**src/rtl/tff_toggle_scheduler_pkg.sv**
```systemverilog
// rtl/tff_toggle_scheduler_pkg.sv - shared constants and enums for the toggle scheduler
package tff_toggle_scheduler_pkg;

    localparam int NREQ = 4;

    typedef enum logic [1:0] {
        OP_HOLD   = 2'b00,
        OP_TOGGLE = 2'b01,
        OP_CLEAR  = 2'b10,
        OP_SET    = 2'b11
    } op_t;

    typedef enum logic {
        ST_RUN  = 1'b0,
        ST_LOCK = 1'b1
    } state_t;

endpackage

```
**src/rtl/tff_toggle_scheduler_if.sv**
```systemverilog
// rtl/tff_toggle_scheduler_if.sv - request/grant and status bundle of the toggle scheduler
interface tff_toggle_scheduler_if;
    import tff_toggle_scheduler_pkg::*;

    logic [NREQ-1:0]   req_val;
    logic [2*NREQ-1:0] req_op;
    logic [NREQ-1:0]   req_rdy;
    logic              q;
    logic [3:0]        tog_count;
    logic [1:0]        last_grant;
    logic              locked;

    modport master (
        output req_val, req_op,
        input  req_rdy, q, tog_count, last_grant, locked
    );

    modport slave (
        input  req_val, req_op,
        output req_rdy, q, tog_count, last_grant, locked
    );
endinterface

```
**src/rtl/tff_toggle_scheduler_rr_arbiter4.sv**
```systemverilog
// rtl/tff_toggle_scheduler_rr_arbiter4.sv - four-way combinational round-robin grant
module rr_arbiter4
    import tff_toggle_scheduler_pkg::*;
(
    input  logic [NREQ-1:0] req,
    input  logic [1:0]      ptr,
    output logic [NREQ-1:0] gnt
);

    logic [1:0] idx;
    logic       found;

    // Search upward from ptr; the 2-bit index wraps 3 -> 0 naturally.
    always_comb begin
        gnt   = '0;
        found = 1'b0;
        idx   = 2'd0;
        for (int k = 0; k < NREQ; k++) begin
            idx = ptr + k[1:0];
            if (req[idx] && !found) begin
                gnt[idx] = 1'b1;
                found    = 1'b1;
            end
        end
    end

endmodule

```
**src/rtl/tff_toggle_scheduler.sv**
```systemverilog
// rtl/tff_toggle_scheduler.sv - round-robin scheduler driving one shared toggle flip-flop
module tff_toggle_scheduler
    import tff_toggle_scheduler_pkg::*;
(
    input  logic                    clk,
    input  logic                    reset,
    tff_toggle_scheduler_if.slave   bus
);

    state_t          state, state_nx;
    logic [1:0]      ptr, ptr_nx;
    logic            q_r, q_nx;
    logic [3:0]      cnt_r, cnt_nx;
    logic [1:0]      last_r, last_nx;
    logic [NREQ-1:0] gnt;
    logic [NREQ-1:0] rdy;
    logic [1:0]      idx;
    logic            xfer;
    op_t             op;

    rr_arbiter4 u_arb (
        .req (bus.req_val),
        .ptr (ptr),
        .gnt (gnt)
    );

    always_comb begin
        rdy      = '0;
        idx      = 2'd0;
        xfer     = 1'b0;
        op       = OP_HOLD;
        q_nx     = q_r;
        cnt_nx   = cnt_r;
        ptr_nx   = ptr;
        last_nx  = last_r;
        state_nx = ST_RUN;

        // Grants are masked while reset is held so nothing leaks out during reset.
        if (reset && state == ST_RUN)
            rdy = gnt;

        for (int i = 0; i < NREQ; i++)
            if (rdy[i]) idx = i[1:0];

        xfer = |(rdy & bus.req_val);
        op   = op_t'(bus.req_op[{idx, 1'b0} +: 2]);

        if (state == ST_RUN && xfer) begin
            unique case (op)
                OP_HOLD:   q_nx = q_r;
                OP_TOGGLE: q_nx = ~q_r;
                OP_CLEAR:  q_nx = 1'b0;
                OP_SET:    q_nx = 1'b1;
            endcase
            ptr_nx  = idx + 2'd1;
            last_nx = idx;
            if (op == OP_CLEAR || op == OP_SET)
                state_nx = ST_LOCK;
        end

        if (q_nx != q_r && cnt_r != 4'hf)
            cnt_nx = cnt_r + 4'd1;
    end

    always_ff @(posedge clk or negedge reset) begin
        if (!reset) begin
            state  <= ST_RUN;
            ptr    <= 2'd0;
            q_r    <= 1'b0;
            cnt_r  <= 4'd0;
            last_r <= 2'd0;
        end else begin
            state  <= state_nx;
            ptr    <= ptr_nx;
            q_r    <= q_nx;
            cnt_r  <= cnt_nx;
            last_r <= last_nx;
        end
    end

    assign bus.req_rdy    = rdy;
    assign bus.q          = q_r;
    assign bus.tog_count  = cnt_r;
    assign bus.last_grant = last_r;
    assign bus.locked     = (state == ST_LOCK);

endmodule
```
**src/flat_wrapper.sv**
```systemverilog
// flat-port wrapper written by rule: the top's interface ports become plain ports
module tff_toggle_scheduler_flat import tff_toggle_scheduler_pkg::*;
  (clk, reset, bus_req_val, bus_req_op, bus_req_rdy, bus_q, bus_tog_count, bus_last_grant, bus_locked);
  tff_toggle_scheduler_if bus_i ();
  input  logic clk;
  input  logic reset;
  input wire logic [$bits(bus_i.req_val)-1:0] bus_req_val;
  input wire logic [$bits(bus_i.req_op)-1:0] bus_req_op;
  output wire logic [$bits(bus_i.req_rdy)-1:0] bus_req_rdy;
  output wire logic [$bits(bus_i.q)-1:0] bus_q;
  output wire logic [$bits(bus_i.tog_count)-1:0] bus_tog_count;
  output wire logic [$bits(bus_i.last_grant)-1:0] bus_last_grant;
  output wire logic [$bits(bus_i.locked)-1:0] bus_locked;
  assign bus_i.req_val = bus_req_val;
  assign bus_i.req_op = bus_req_op;
  assign bus_req_rdy = bus_i.req_rdy;
  assign bus_q = bus_i.q;
  assign bus_tog_count = bus_i.tog_count;
  assign bus_last_grant = bus_i.last_grant;
  assign bus_locked = bus_i.locked;
  tff_toggle_scheduler u_core (.clk(clk), .reset(reset), .bus(bus_i));
endmodule
```
**config.mk**
```make
export PLATFORM = ihp-sg13g2
export DESIGN_NAME = tff_toggle_scheduler_flat
export DESIGN_NICKNAME = d
export VERILOG_FILES = /design/src/rtl/tff_toggle_scheduler_pkg.sv /design/src/rtl/tff_toggle_scheduler_if.sv /design/src/rtl/tff_toggle_scheduler_rr_arbiter4.sv /design/src/rtl/tff_toggle_scheduler.sv /design/src/flat_wrapper.sv
export SDC_FILE = /design/constraint.sdc
export NUM_CORES = 1
export LEC_CHECK = 0
export BUFFER_PORTS_ARGS = -buffer_cell sg13g2_buf_2
export CAP_MARGIN = 20
export CORE_AREA = 18 18 81 84
export CTS_BUF_LIST = sg13g2_buf_2 sg13g2_buf_4 sg13g2_buf_8
export CTS_CLUSTER_SIZE = 5
export DETAILED_ROUTE_END_ITERATION = 12
export DIE_AREA = 0 0 99 102
export PLACE_DENSITY = 0.69
export SYNTH_ARGS = -nofsm -noshare
export SYNTH_HDL_FRONTEND = slang
export SYNTH_SLANG_ARGS = --single-unit
export TNS_END_PERCENT = 30
```
**constraint.sdc**
```tcl
create_clock -name clk -period 1.3 [get_ports clk]
set_input_delay 0.065 -clock clk [delete_from_list [all_inputs] [get_ports clk]]
set_output_delay 0.065 -clock clk [all_outputs]
set_load 0.05 [all_outputs]
```
==> results of run 1 <==
[layer usage]
metal	vias to the layer above	global-route usage (%)
Metal5	-	0
Metal4	0	0
Metal3	34	8.138
Metal2	516	15.98
Metal1	591	-
[power breakdown]
group | internal (mW) | switching (mW)
registers | 0.489 | 0.0375
clock network | 0.0459 | 0.0602
logic | 0.258 | 0.374
[registers in the layout, summed over array words and instances, names as in the netlist]
name and count:
u_core.ptr 2, u_core.bus.tog_count 4, u_core.bus.locked 1, u_core.bus.q 1
u_core.bus.last_grant 2
[how the worst max path moves through the flow]
stage	startpoint	endpoint	slack [ns]	cells past startpoint
after CTS	u_core.ptr[1]	u_core.bus.tog_count[0]	-0.07	9
after floorplan	u_core.ptr[1]	u_core.bus.tog_count[2]	-0.57	7
after detailed placement	u_core.ptr[1]	u_core.bus.tog_count[1]	-0.09	7
after global placement	u_core.ptr[1]	u_core.bus.tog_count[2]	-0.05	8
final	u_core.ptr[1]	u_core.bus.tog_count[0]	-0.07	9
after global routing	u_core.ptr[1]	u_core.bus.tog_count[0]	-0.21	9
[cell usage in the layout (no fill, tap or decap), types with 6 or more instances in the layout]
cell type	count
a21o_1	8
a21oi_1	13
a221oi_1	6
buf_1	38
buf_2	32
dfrbpq_1	9
inv_1	12
nand2_1	11
nor2_1	7
o21ai_1	11
[area by class of cell]
class / count / area (um2)
flip-flops and latches: 10 / 491.7
fillers: 254 / 1887
clock buffers: 3 / 27.22
inverters: 12 / 65.32
repair buffers: 67 / 538.9
multi-input cells: 99 / 999.7
[kinds of logic after synthesis]
family	share of synthesized area [%]
AOI/OAI and AO/OA	28.34
buffers and inverters	8.706
DFF	30.14
muxes	1.116
and+or+nand+nor	31.70
[worst max-delay path: stages, from the launching register on]
cell      delay [ns]
dfrbpq_2        0.21
a21o_1          0.13
a221oi_1        0.17
a21o_1          0.11
a221oi_1        0.08
buf_2           0.12
o21ai_1         0.15
buf_1           0.11
nand3_1         0.08
a22oi_1         0.09
[repair_timing]
item / 4_1_cts / 5_1_grt
pin swaps: 10 / 3
endpoints found under the hold margin: 0 / 0
setup endpoints to repair: 5 / 5
resized for setup: 2 / 1
setup buffers: 2 / 0
==> metrics, run 1 <==
clock tree sinks 10; largest net degree at the start of global routing 9; area leader, netlist dfrbpq_1; overall power 1.264 mW; Critical Path Start Type register; RePlAce Congestion around 0.54; Worst slew margin 90.94%; placed cells roughly 190; flops & latches, synth 10; Pre-antenna DRT Iters 4; nets about 210; top post-synthesis cells by area dfrbpq_1 30%, a21oi_1 7.3%, a21o_1 6.3%, o21ai_1 6.1%, a221oi_1 5.4%; worst r2r dst u_core.bus.tog_count[0]; R2R cell count 9; post-synthesis cell area 1626 um2; # hold bufs at CTS 0; first-pass GRT wire length 6.681 mm; initial antenna violation count 0; Final Hold Slack slightly above 0.2 ns; Leakage roughly 130 nW; Syn Area/Cell roughly 13 um2; WL Metal2 ~2.2 mm; share of cells above drive strength 1 19.37%; fin worst setup slack -0.07254 ns; clock skew between 0.0001 and 0.00015 ns; Post-Syn Nets 139; Tap Count 0; overall routing resource usage just under 6%; clk buf depth 2; Hold WC Path Type input pin to asynchronous set/reset pin; dpl ws -0.09461 ns; fmax around 730 MHz; failing checks setup timing; via count between 1000 and 1500; Yosys Warn Count 1; Finished Cell Area ~2100 um2; Worst-Skew Late Latency around 0.16 ns; highest metal used Metal4; clock transition at the registers of the reported paths about 0.060 ns; Initial DRC Count 86; Post-synth top flop dfrbpq_1; Remaining DRCs 0; maxcap violations 0; H-tree levels 1; Routed WL per cell about 21 um; gr ovfl total 0; half-perimeter wire length after placement about 3.4 mm; pwr dens 595.5 nW/um2; vias in the first global route around 1100; CTS tree done; outcome finished, violations left; worst path required time between 1 and 1.5 ns; CP endpoint kind register; VDD IR max ~3.8 mV; CTS Root Cell buf_2; IO Count 26; I/O Buffers 25; post-route insts no fill about 190; placed inst area between 2000 and 2500 um2; period utilization 105.6%; Metal4 routed WL about 170 um; Metal3 wire length approximately 1.7 mm; Core Util, Final between 50% and 60%; Final Hold Vio Count 0; setup tns final -0.2715 ns; Final Setup Violations 5; Synth top area share ~30%; initial core utilization about 40%; Antenna Violating Nets Remaining 0; critical path class register to register; die area between 10000 and 15000 um2; most frequent cell after synthesis a21oi_1; Die Y roughly 100 um; min cycle time layout ~1.4 ns; worst-path maximum fanout 6; CP Data Arrival Time 1.41 ns; Placement Rows 17; reg2reg start u_core.ptr[1]; unrepaired setup endpoints after global routing true; vias per std cell between 5 and 6; Area Growth Syn to Fin 30.58%; max-fanout violation count 0; R2R Setup Slk -0.07 ns; core area 4010 um2; Num CTS Buffers 3; final wirelength between 4 and 5 mm; Synth top cells by count 13 x a21oi_1, 12 x inv_1, 11 x nand2_1, 11 x o21ai_1, 10 x dfrbpq_1; post-synth cell types 25; DIE WIDTH 99 um; worst slew pin tran ~0.23 ns; sequential share of the synthesized area a little under a third; # diodes 0; cells after synthesis roughly 130; Slew Viols, Final 0
No activity file was read; power rests on OpenSTA's default activity.
==> inputs of run 2 (changes only) <==
--- a/config.mk
+++ b/config.mk
@@ -5,6 +5,7 @@
 export SDC_FILE = /design/constraint.sdc
 export NUM_CORES = 1
 export LEC_CHECK = 0
+export ABC_AREA = 1
 export BUFFER_PORTS_ARGS = -buffer_cell sg13g2_buf_2
 export CAP_MARGIN = 20
 export CORE_AREA = 18 18 81 84
@@ -12,7 +13,8 @@
 export CTS_CLUSTER_SIZE = 5
 export DETAILED_ROUTE_END_ITERATION = 12
 export DIE_AREA = 0 0 99 102
-export PLACE_DENSITY = 0.69
+export PLACE_DENSITY_LB_ADDON = 0.25
+export SLEW_MARGIN = 20
 export SYNTH_ARGS = -nofsm -noshare
 export SYNTH_HDL_FRONTEND = slang
 export SYNTH_SLANG_ARGS = --single-unit
==> run 2 against run 1 <==
The run still ends with setup timing unresolved. Worst setup slack lost 0.52 ns. Sequential share of layout area shrank 3.3 points. Register-to-register slack lost 0.52 ns. Critical path depth grew 11. Critical path type unchanged. Clock power grew 18%. Total power grew 140%. Final cell count grew 16%.
==> metrics, run 2 <==
via count 1124 (-1.5%); R2R Setup Slk -0.59 ns (-0.52 ns); Slew Viols, Final 0 (unchanged); post-synthesis cell area 1687 um2 (+3.8%); Area Growth Syn to Fin 47.53%; Pint 1.675 mW (+110%); Antenna Violating Nets Remaining 0 (unchanged); sequential share of the synthesized area 29.03% (-1.1 points); core area 4010 um2 (unchanged); Critical Path Start Type register; failing checks setup timing; Routed WL per cell 17.48 um (-17%); overall routing resource usage 5.277% (-0.55 points); Worst-Skew Late Latency 0.16 ns (about the same); first-pass GRT wire length 6.148 mm (-8.0%); leading cell type in the layout, fill and taps excluded buf_1; share of cells above drive strength 1 36.49% (+17 points); CTS tree done; CP Data Arrival Time 1.94 ns (+0.53 ns); fin worst setup slack -0.5881 ns (-0.5155 ns); largest net degree at the start of global routing 9 (unchanged); die area 10100 um2 (unchanged); Num CTS Buffers 3 (unchanged); Hold WC Path Type input pin to asynchronous set/reset pin; CTS Root Cell buf_2; overall power 3.054 mW (+140%); fmax 529.6 MHz (-27%); DIE WIDTH 99 um (unchanged); clock skew 0.005202 ns (+0.005062 ns); CP top delay family simple AND/OR/NAND/NOR gates; post-synth cell types 22 (-12%); clock transition at the registers of the reported paths 0.06 ns (about the same); most frequent cell after synthesis nand2_1; worst slew pin tran 0.1899 ns (-0.03727 ns); maxcap violations 0 (unchanged); H-tree levels 1 (unchanged); max-fanout violation count 0 (unchanged); clock share of power 4.1% (-4.3 points); period utilization 145.2% (+40 points); gr ovfl total 0 (unchanged); worst r2r dst u_core.bus.tog_count[0]; flops & latches, synth 10 (unchanged); critical path class register to register; # hold bufs at CTS 0 (unchanged); Initial DRC Count 55 (-36%); I/O Buffers 25 (unchanged); Post-Syn Nets 151 (+8.6%); sw frac 45.16% (+7.8 points); min cycle time layout 1.888 ns (+0.5155 ns); Synth top area share 29.03% (-1.1 points); Worst slew margin 92.43% (+1.5 points); VDD IR max 9.769 mV (+160%); Reg power frac 24.7% (-17 points); Post-synth top flop dfrbpq_1; Final Hold Slack 0.2266 ns (+0.02454 ns); Core Util, Final 62.08% (+9.1 points); Leakage 112.1 nW (-11%); IO Count 26 (unchanged); cells after synthesis 137 (+9.6%); Yosys Warn Count 1 (unchanged); Tap Count 0 (unchanged); pwr dens 1227 nW/um2 (+110%); max reg flops 4 (unchanged); initial antenna violation count 0 (unchanged); # diodes 0 (unchanged); Crit path buffers/inverters 4 (+2); Remaining DRCs 0 (unchanged); worst-path maximum fanout 8 (+2); vias in the first global route 1111 (+0.63%); slowest CP cell dfrbpq_2; unrepaired setup endpoints after global routing true; area leader, netlist dfrbpq_1; Net Switching 1.379 mW (+190%); most frequent cells in the layout 49 x buf_1, 29 x buf_2, 27 x nand2_1; Pre-antenna DRT Iters 4 (unchanged); final wirelength 3.881 mm (-3.8%); reg2reg start u_core.ptr[0]; Synth top cells by count 32 x nand2_1, 22 x nand3_1, 18 x nand2_2, 12 x inv_1, 10 x dfrbpq_1; Final Hold Vio Count 0 (unchanged); initial core utilization 42.08% (+1.5 points); Comb power frac 71.2% (+21 points); nets 237 (+14%); CP endpoint kind register; Worst Setup SP u_core.ptr[0]; clock tree sinks 10 (unchanged); RePlAce Congestion 0.5808 (+6.8%); half-perimeter wire length after placement 2.847 mm (-17%); clk buf depth 2 (unchanged); vias per std cell 5.063 (-15%); placed inst area 2188 um2 (+5.6%); R2R cell count 20 (+11); Syn Area/Cell 12.32 um2 (-5.3%); crit-path cells buf_8 -> inv_8 -> nand2_2 -> nand2_1 -> nand2_2 -> nand2_2 -> nor2_2 -> nand3_1 -> nand3_1 -> nand2_2 -> buf_1 -> nand3b_1 -> nand3_1 -> a21oi_2 -> nand3_1 -> nand3_1 -> buf_4 -> nand2_2 -> nand2_1 -> nand2_1; worst path required time 1.35 ns (+0.02 ns); top post-synthesis cells by area dfrbpq_1 29%, nand2_1 14%, nand3_1 12%, nand2_2 12%, buf_16 5.4%; Placement Rows 17 (unchanged); Die Y 102 um (unchanged); CP max stage delay 0.20 ns (about the same); Finished Cell Area 2489 um2 (+17%); outcome finished, violations left; Final Setup Violations 14 (+9); # fillers 233 (-8.3%)
-- run 2: worst max path at each step --
stage                                         end  cells after the start  slack [ns]
final                     u_core.bus.tog_count[0]                     20       -0.59
after global routing      u_core.bus.tog_count[2]                     20       -0.73
after CTS                 u_core.bus.tog_count[2]                     24       -0.49
after detailed placement  u_core.bus.tog_count[2]                     22       -0.57
after global placement    u_core.bus.tog_count[2]                     22       -0.49
after floorplan           u_core.bus.tog_count[0]                     21       -0.37
-- run 2: what timing repair did --
| action | in CTS | in global routing |
|---|---|---|
| endpoints found under the setup margin | 14 | 14 |
| setup buffers | 5 | 10 |
| pin swaps | 7 | 16 |
| gates resized for setup | 14 | 11 |
-- run 2: metal layers --
metal   up-vias  GRT usage, %  routed length, um  share of wire, %
Metal1      612             -                  -                 -
Metal2      492         13.87               2256                58
Metal3       20         7.729               1546                40
Metal4        0        0.1410                 78               2.0
Metal5        -             0                  0                 0
-- run 2: worst register-to-register path: stages, from the launching register on --
cell and delay (ns):
dfrbpq_2 0.20, buf_8 0.09, inv_8 0.03, nand2_2 0.03
nand2_1 0.06, nand2_2 0.04, nand2_2 0.06, nor2_2 0.14
nand3_1 0.13, nand3_1 0.08, nand2_2 0.09, buf_1 0.10
nand3b_1 0.04, nand3_1 0.10, a21oi_2 0.13, nand3_1 0.13
nand3_1 0.07, buf_4 0.11, nand2_2 0.06, nand2_1 0.04
nand2_1 0.05
-- run 2: per-stage QoR --
step                      setup slack (ns)  std cells  TNS, ns
final                              -0.5881        222   -4.403
after global routing               -0.7334        222   -6.335
after CTS                          -0.4932        213   -3.520
after detailed placement           -0.5745        204   -3.415
after global placement             -0.4851        204   -2.860
after floorplan                    -0.3675        137   -1.641
-- run 2: power by group through the flow --
stage / Combinational, mW / Clock (mW) / Sequential [mW]
floorplan: 1.15 / 0 / 0.914
global placement: 1.78 / 0 / 0.752
detailed placement: 1.82 / 0 / 0.761
CTS: 1.99 / 0.128 / 0.755
global route: 2.38 / 0.140 / 0.775
finish: 2.17 / 0.125 / 0.755
-- run 2: logic make-up (layout without fill, tap and decap cells) --
logic type      count (synthesis)  after routing  synth area share [%]
simple gates                   98             98                 51.83
buf+inv                        18            103                 11.83
flops                          10             10                 29.03
compound gates                  9              9                 5.589
xor+xnor                        2              2                 1.720
-- run 2: layout make-up --
type | instances | area, um2 | share of cell area (%)
clock buffer | 4 | 36.29 | 1.458
inverter | 16 | 130.6 | 5.248
sequential | 10 | 493.5 | 19.83
timing repair buffer | 83 | 798.3 | 32.07
multi-input combinational | 109 | 1031 | 41.40
==> inputs of run 3 (changes only) <==
--- a/config.mk
+++ b/config.mk
@@ -10,6 +10,7 @@
 export CAP_MARGIN = 20
 export CORE_AREA = 18 18 81 84
 export CTS_BUF_LIST = sg13g2_buf_2 sg13g2_buf_4 sg13g2_buf_8
+export CTS_CLUSTER_DIAMETER = 120
 export CTS_CLUSTER_SIZE = 5
 export DETAILED_ROUTE_END_ITERATION = 12
 export DIE_AREA = 0 0 99 102
@@ -17,5 +18,6 @@
 export SLEW_MARGIN = 20
 export SYNTH_ARGS = -nofsm -noshare
 export SYNTH_HDL_FRONTEND = slang
+export SYNTH_HIERARCHICAL = 1
 export SYNTH_SLANG_ARGS = --single-unit
 export TNS_END_PERCENT = 30
==> run 3 against run 2 <==
The run still ends with setup timing unresolved. Clock power fell by 15%. Global-route usage rose by 1.3 points. Sequential share of layout area fell by 1.2 points. Cell area rose by 6.5%. Clock skew rose by 0.00055 ns. Final cell count rose by 16%. Count of clock-buffer cells in the layout fell by 1. Combinational power fell by 4%. Largest power group unchanged. Largest cell class unchanged. Routed wire length rose by 17%. Die area did not move. Synthesized cell count rose by 11%. First-iteration DRC count rose by 56%.
==> metrics, run 3 <==
outcome finished, violations left; failing checks setup timing; CP max stage delay 0.24 ns (+0.04 ns); unrepaired setup endpoints after global routing true; first-pass GRT wire length 7.416 mm (+21%); worst-path maximum fanout 7 (-1); Final Hold Vio Count 0 (unchanged); critical path class register to register; Post-synth top flop dfrbpq_1; clk buf depth 2 (unchanged); Initial DRC Count 86 (+56%); max-fanout violation count 0 (unchanged); cells after synthesis 152 (+11%); VDD IR max 37.54 mV (+280%); post-route insts no fill 257 (+16%); Synth top area share 28.78% (-0.25 points); Num CTS Buffers 3 (unchanged); Antenna Violating Nets Remaining 0 (unchanged); Final Setup Violations 14 (unchanged); Hold WC Path Type input pin to asynchronous set/reset pin; maxcap violations 0 (unchanged); Placement Rows 17 (unchanged); Area Growth Syn to Fin 55.76%; Crit path buffers/inverters 5 (+1); vias in the first global route 1289 (+16%); # diodes 0 (unchanged); DIE WIDTH 99 um (unchanged); clock tree sinks 10 (unchanged); top post-synthesis cells by area dfrbpq_1 29%, nand2_1 17%, nand3_1 15%, nand2_2 9.0%, nor2_1 5.5%; min cycle time layout 2.013 ns (+0.1250 ns); fmax 496.7 MHz (-6.2%); worst slew pin tran 0.1937 ns (+0.003833 ns); Leakage 98.87 nW (-12%); Post-Syn Nets 166 (+9.9%); vias per std cell 5.171 (+2.1%); H-tree levels 1 (unchanged); Core Util, Final 66.11% (+4.0 points); CP Data Arrival Time 2.05 ns (+0.11 ns); leading cell type in the layout, fill and taps excluded buf_1; initial antenna violation count 0 (unchanged); Die Y 102 um (unchanged); I/O Buffers 25 (unchanged); most frequent cells in the layout 69 x buf_1, 33 x nand2_1, 30 x buf_2; Worst slew margin 92.27% (-0.15 points); Critical Path Start Type register; Slew Viols, Final 0 (unchanged); CTS Root Cell buf_2; post-synth cell types 17 (-23%); max reg flops 4 (unchanged); via count 1329 (+18%); placed cells 225 (+10%); period utilization 154.9% (+9.6 points); Syn Area/Cell 11.20 um2 (-9.1%); RePlAce Congestion 0.5541 (-4.6%); Tap Count 0 (unchanged); slowest CP cell dfrbpq_2; flops & latches, synth 10 (unchanged); Routed WL per cell 17.68 um (+1.1%); fin worst setup slack -0.7131 ns (-0.1250 ns); Final Hold Slack 0.2308 ns (+0.004186 ns); crit-path cells buf_2 -> nand2_2 -> inv_2 -> nor2_2 -> nand2_2 -> nand2_2 -> nor2_2 -> buf_1 -> nand3_1 -> nand3_1 -> nand2_2 -> nand2_2 -> buf_1 -> nand3_1 -> nand2_2 -> nand2_2 -> nand2_2 -> nand2_2 -> nand3_1 -> buf_4 -> nand2_2 -> nand2_2 -> nand2_1; clock transition at the registers of the reported paths 0.06 ns (about the same); Remaining DRCs 0 (unchanged); sequential share of the synthesized area 28.78% (-0.25 points); die area 10100 um2 (unchanged); half-perimeter wire length after placement 3.545 mm (+25%); CTS tree done; worst path required time 1.34 ns (about the same); IO Count 26 (unchanged); Pre-antenna DRT Iters 4 (unchanged); final wirelength 4.543 mm (+17%); share of cells above drive strength 1 29.96% (-6.5 points); placed inst area 2326 um2 (+6.3%); Synth top cells by count 40 x nand2_1, 29 x nand3_1, 14 x nand2_2, 13 x nor2_1, 11 x inv_1; nets 273 (+15%); Worst-Skew Late Latency 0.16 ns (about the same); overall routing resource usage 6.539% (+1.3 points); Yosys Warn Count 5 (+4); CP top delay family simple AND/OR/NAND/NOR gates; gr ovfl total 0 (unchanged); Crit path top cell by count nand2_2; pwr dens 1096 nW/um2 (-11%); Finished Cell Area 2651 um2 (+6.5%); most frequent cell after synthesis nand2_1; clock skew 0.005751 ns (+0.0005489 ns); initial core utilization 42.44% (+0.36 points); CP endpoint kind register; largest net degree at the start of global routing 8 (-1); post-synthesis cell area 1702 um2 (+0.86%); core area 4010 um2 (unchanged); area leader, netlist dfrbpq_1; setup tns final -6.806 ns (-2.403 ns)
[run 3: area by class of cell]
cell class | count | area, um2
Inverter | 16 | 110.7
Clock buffer | 3 | 27.22
Sequential cell | 10 | 493.5
Timing Repair Buffer | 102 | 860.0
Fill cell | 235 | 1359
Multi-Input combinational cell | 126 | 1159
[run 3: timing repair]
item                                    CTS  global route
gates resized for setup                  12             8
cloned                                    0             0
setup buffers                            21            10
endpoints found under the setup margin   14            14
pin swaps                                11            14
hold buffers                              0             0
[run 3: worst register-to-register path, stage by stage (launching register included)]
cell and delay [ns]:
dfrbpq_2 0.24, buf_2 0.10, nand2_2 0.06, inv_2 0.04, nor2_2 0.03, nand2_2 0.03, nand2_2 0.06, nor2_2 0.13
buf_1 0.11, nand3_1 0.09, nand3_1 0.10, nand2_2 0.12, nand2_2 0.09, buf_1 0.09, nand3_1 0.11, nand2_2 0.05
nand2_2 0.07, nand2_2 0.04, nand2_2 0.05, nand3_1 0.04, buf_4 0.10, nand2_2 0.06, nand2_2 0.04, nand2_1 0.05
[run 3: layer usage]
metal / part of all wire, % / wire length (um) / up-vias / global-route usage [%]
Metal5: 0 / 0 / - / 0
Metal4: 5.5 / 249 / 0 / 0.2351
Metal3: 39 / 1771 / 51 / 9.662
Metal2: 56 / 2522 / 577 / 17.02
Metal1: - / - / 701 / -
[run 3: worst paths after layout]
check                                          from                        to  slack (ns)  depth (start not counted)
min in group clk           u_core/bus.last_grant[0]  u_core/bus.last_grant[0]        0.30                          2
min                                           reset             u_core/ptr[1]        0.23                          2
max                                   u_core/ptr[0]   u_core/bus.tog_count[2]       -0.71                         23
max reg2reg                           u_core/ptr[0]   u_core/bus.tog_count[2]       -0.71                         23
min reg2reg                u_core/bus.last_grant[0]  u_core/bus.last_grant[0]        0.30                          2
max in group asynchronous                     reset   u_core/bus.tog_count[2]        0.80                          3
[run 3: report_power, final]
| group | total (mW) | internal (mW) | switching (mW) |
|---|---|---|---|
| Combinational | 2.08 | 0.914 | 1.16 |
| Clock | 0.106 | 0.0458 | 0.0597 |
| Sequential | 0.722 | 0.627 | 0.0955 |
[run 3: kinds of logic after synthesis]
| kind of cell | Yosys count | share of synthesized area [%] |
|---|---|---|
| flops | 10 | 28.78 |
| buf+inv | 16 | 6.290 |
| xor+xnor | 2 | 1.706 |
| simple gates | 114 | 57.04 |
| compound gates | 10 | 6.183 |
[run 3: metrics by stage]
step / setup slack [ns] / total power [mW]
6_report: -0.7131 / 2.905
5_1_grt: -0.8698 / 3.136
4_1_cts: -0.6230 / 2.775
3_5_place_dp: -0.6760 / 2.441
3_3_place_gp: -0.5775 / 2.384
2_1_floorplan: -0.4966 / 1.827
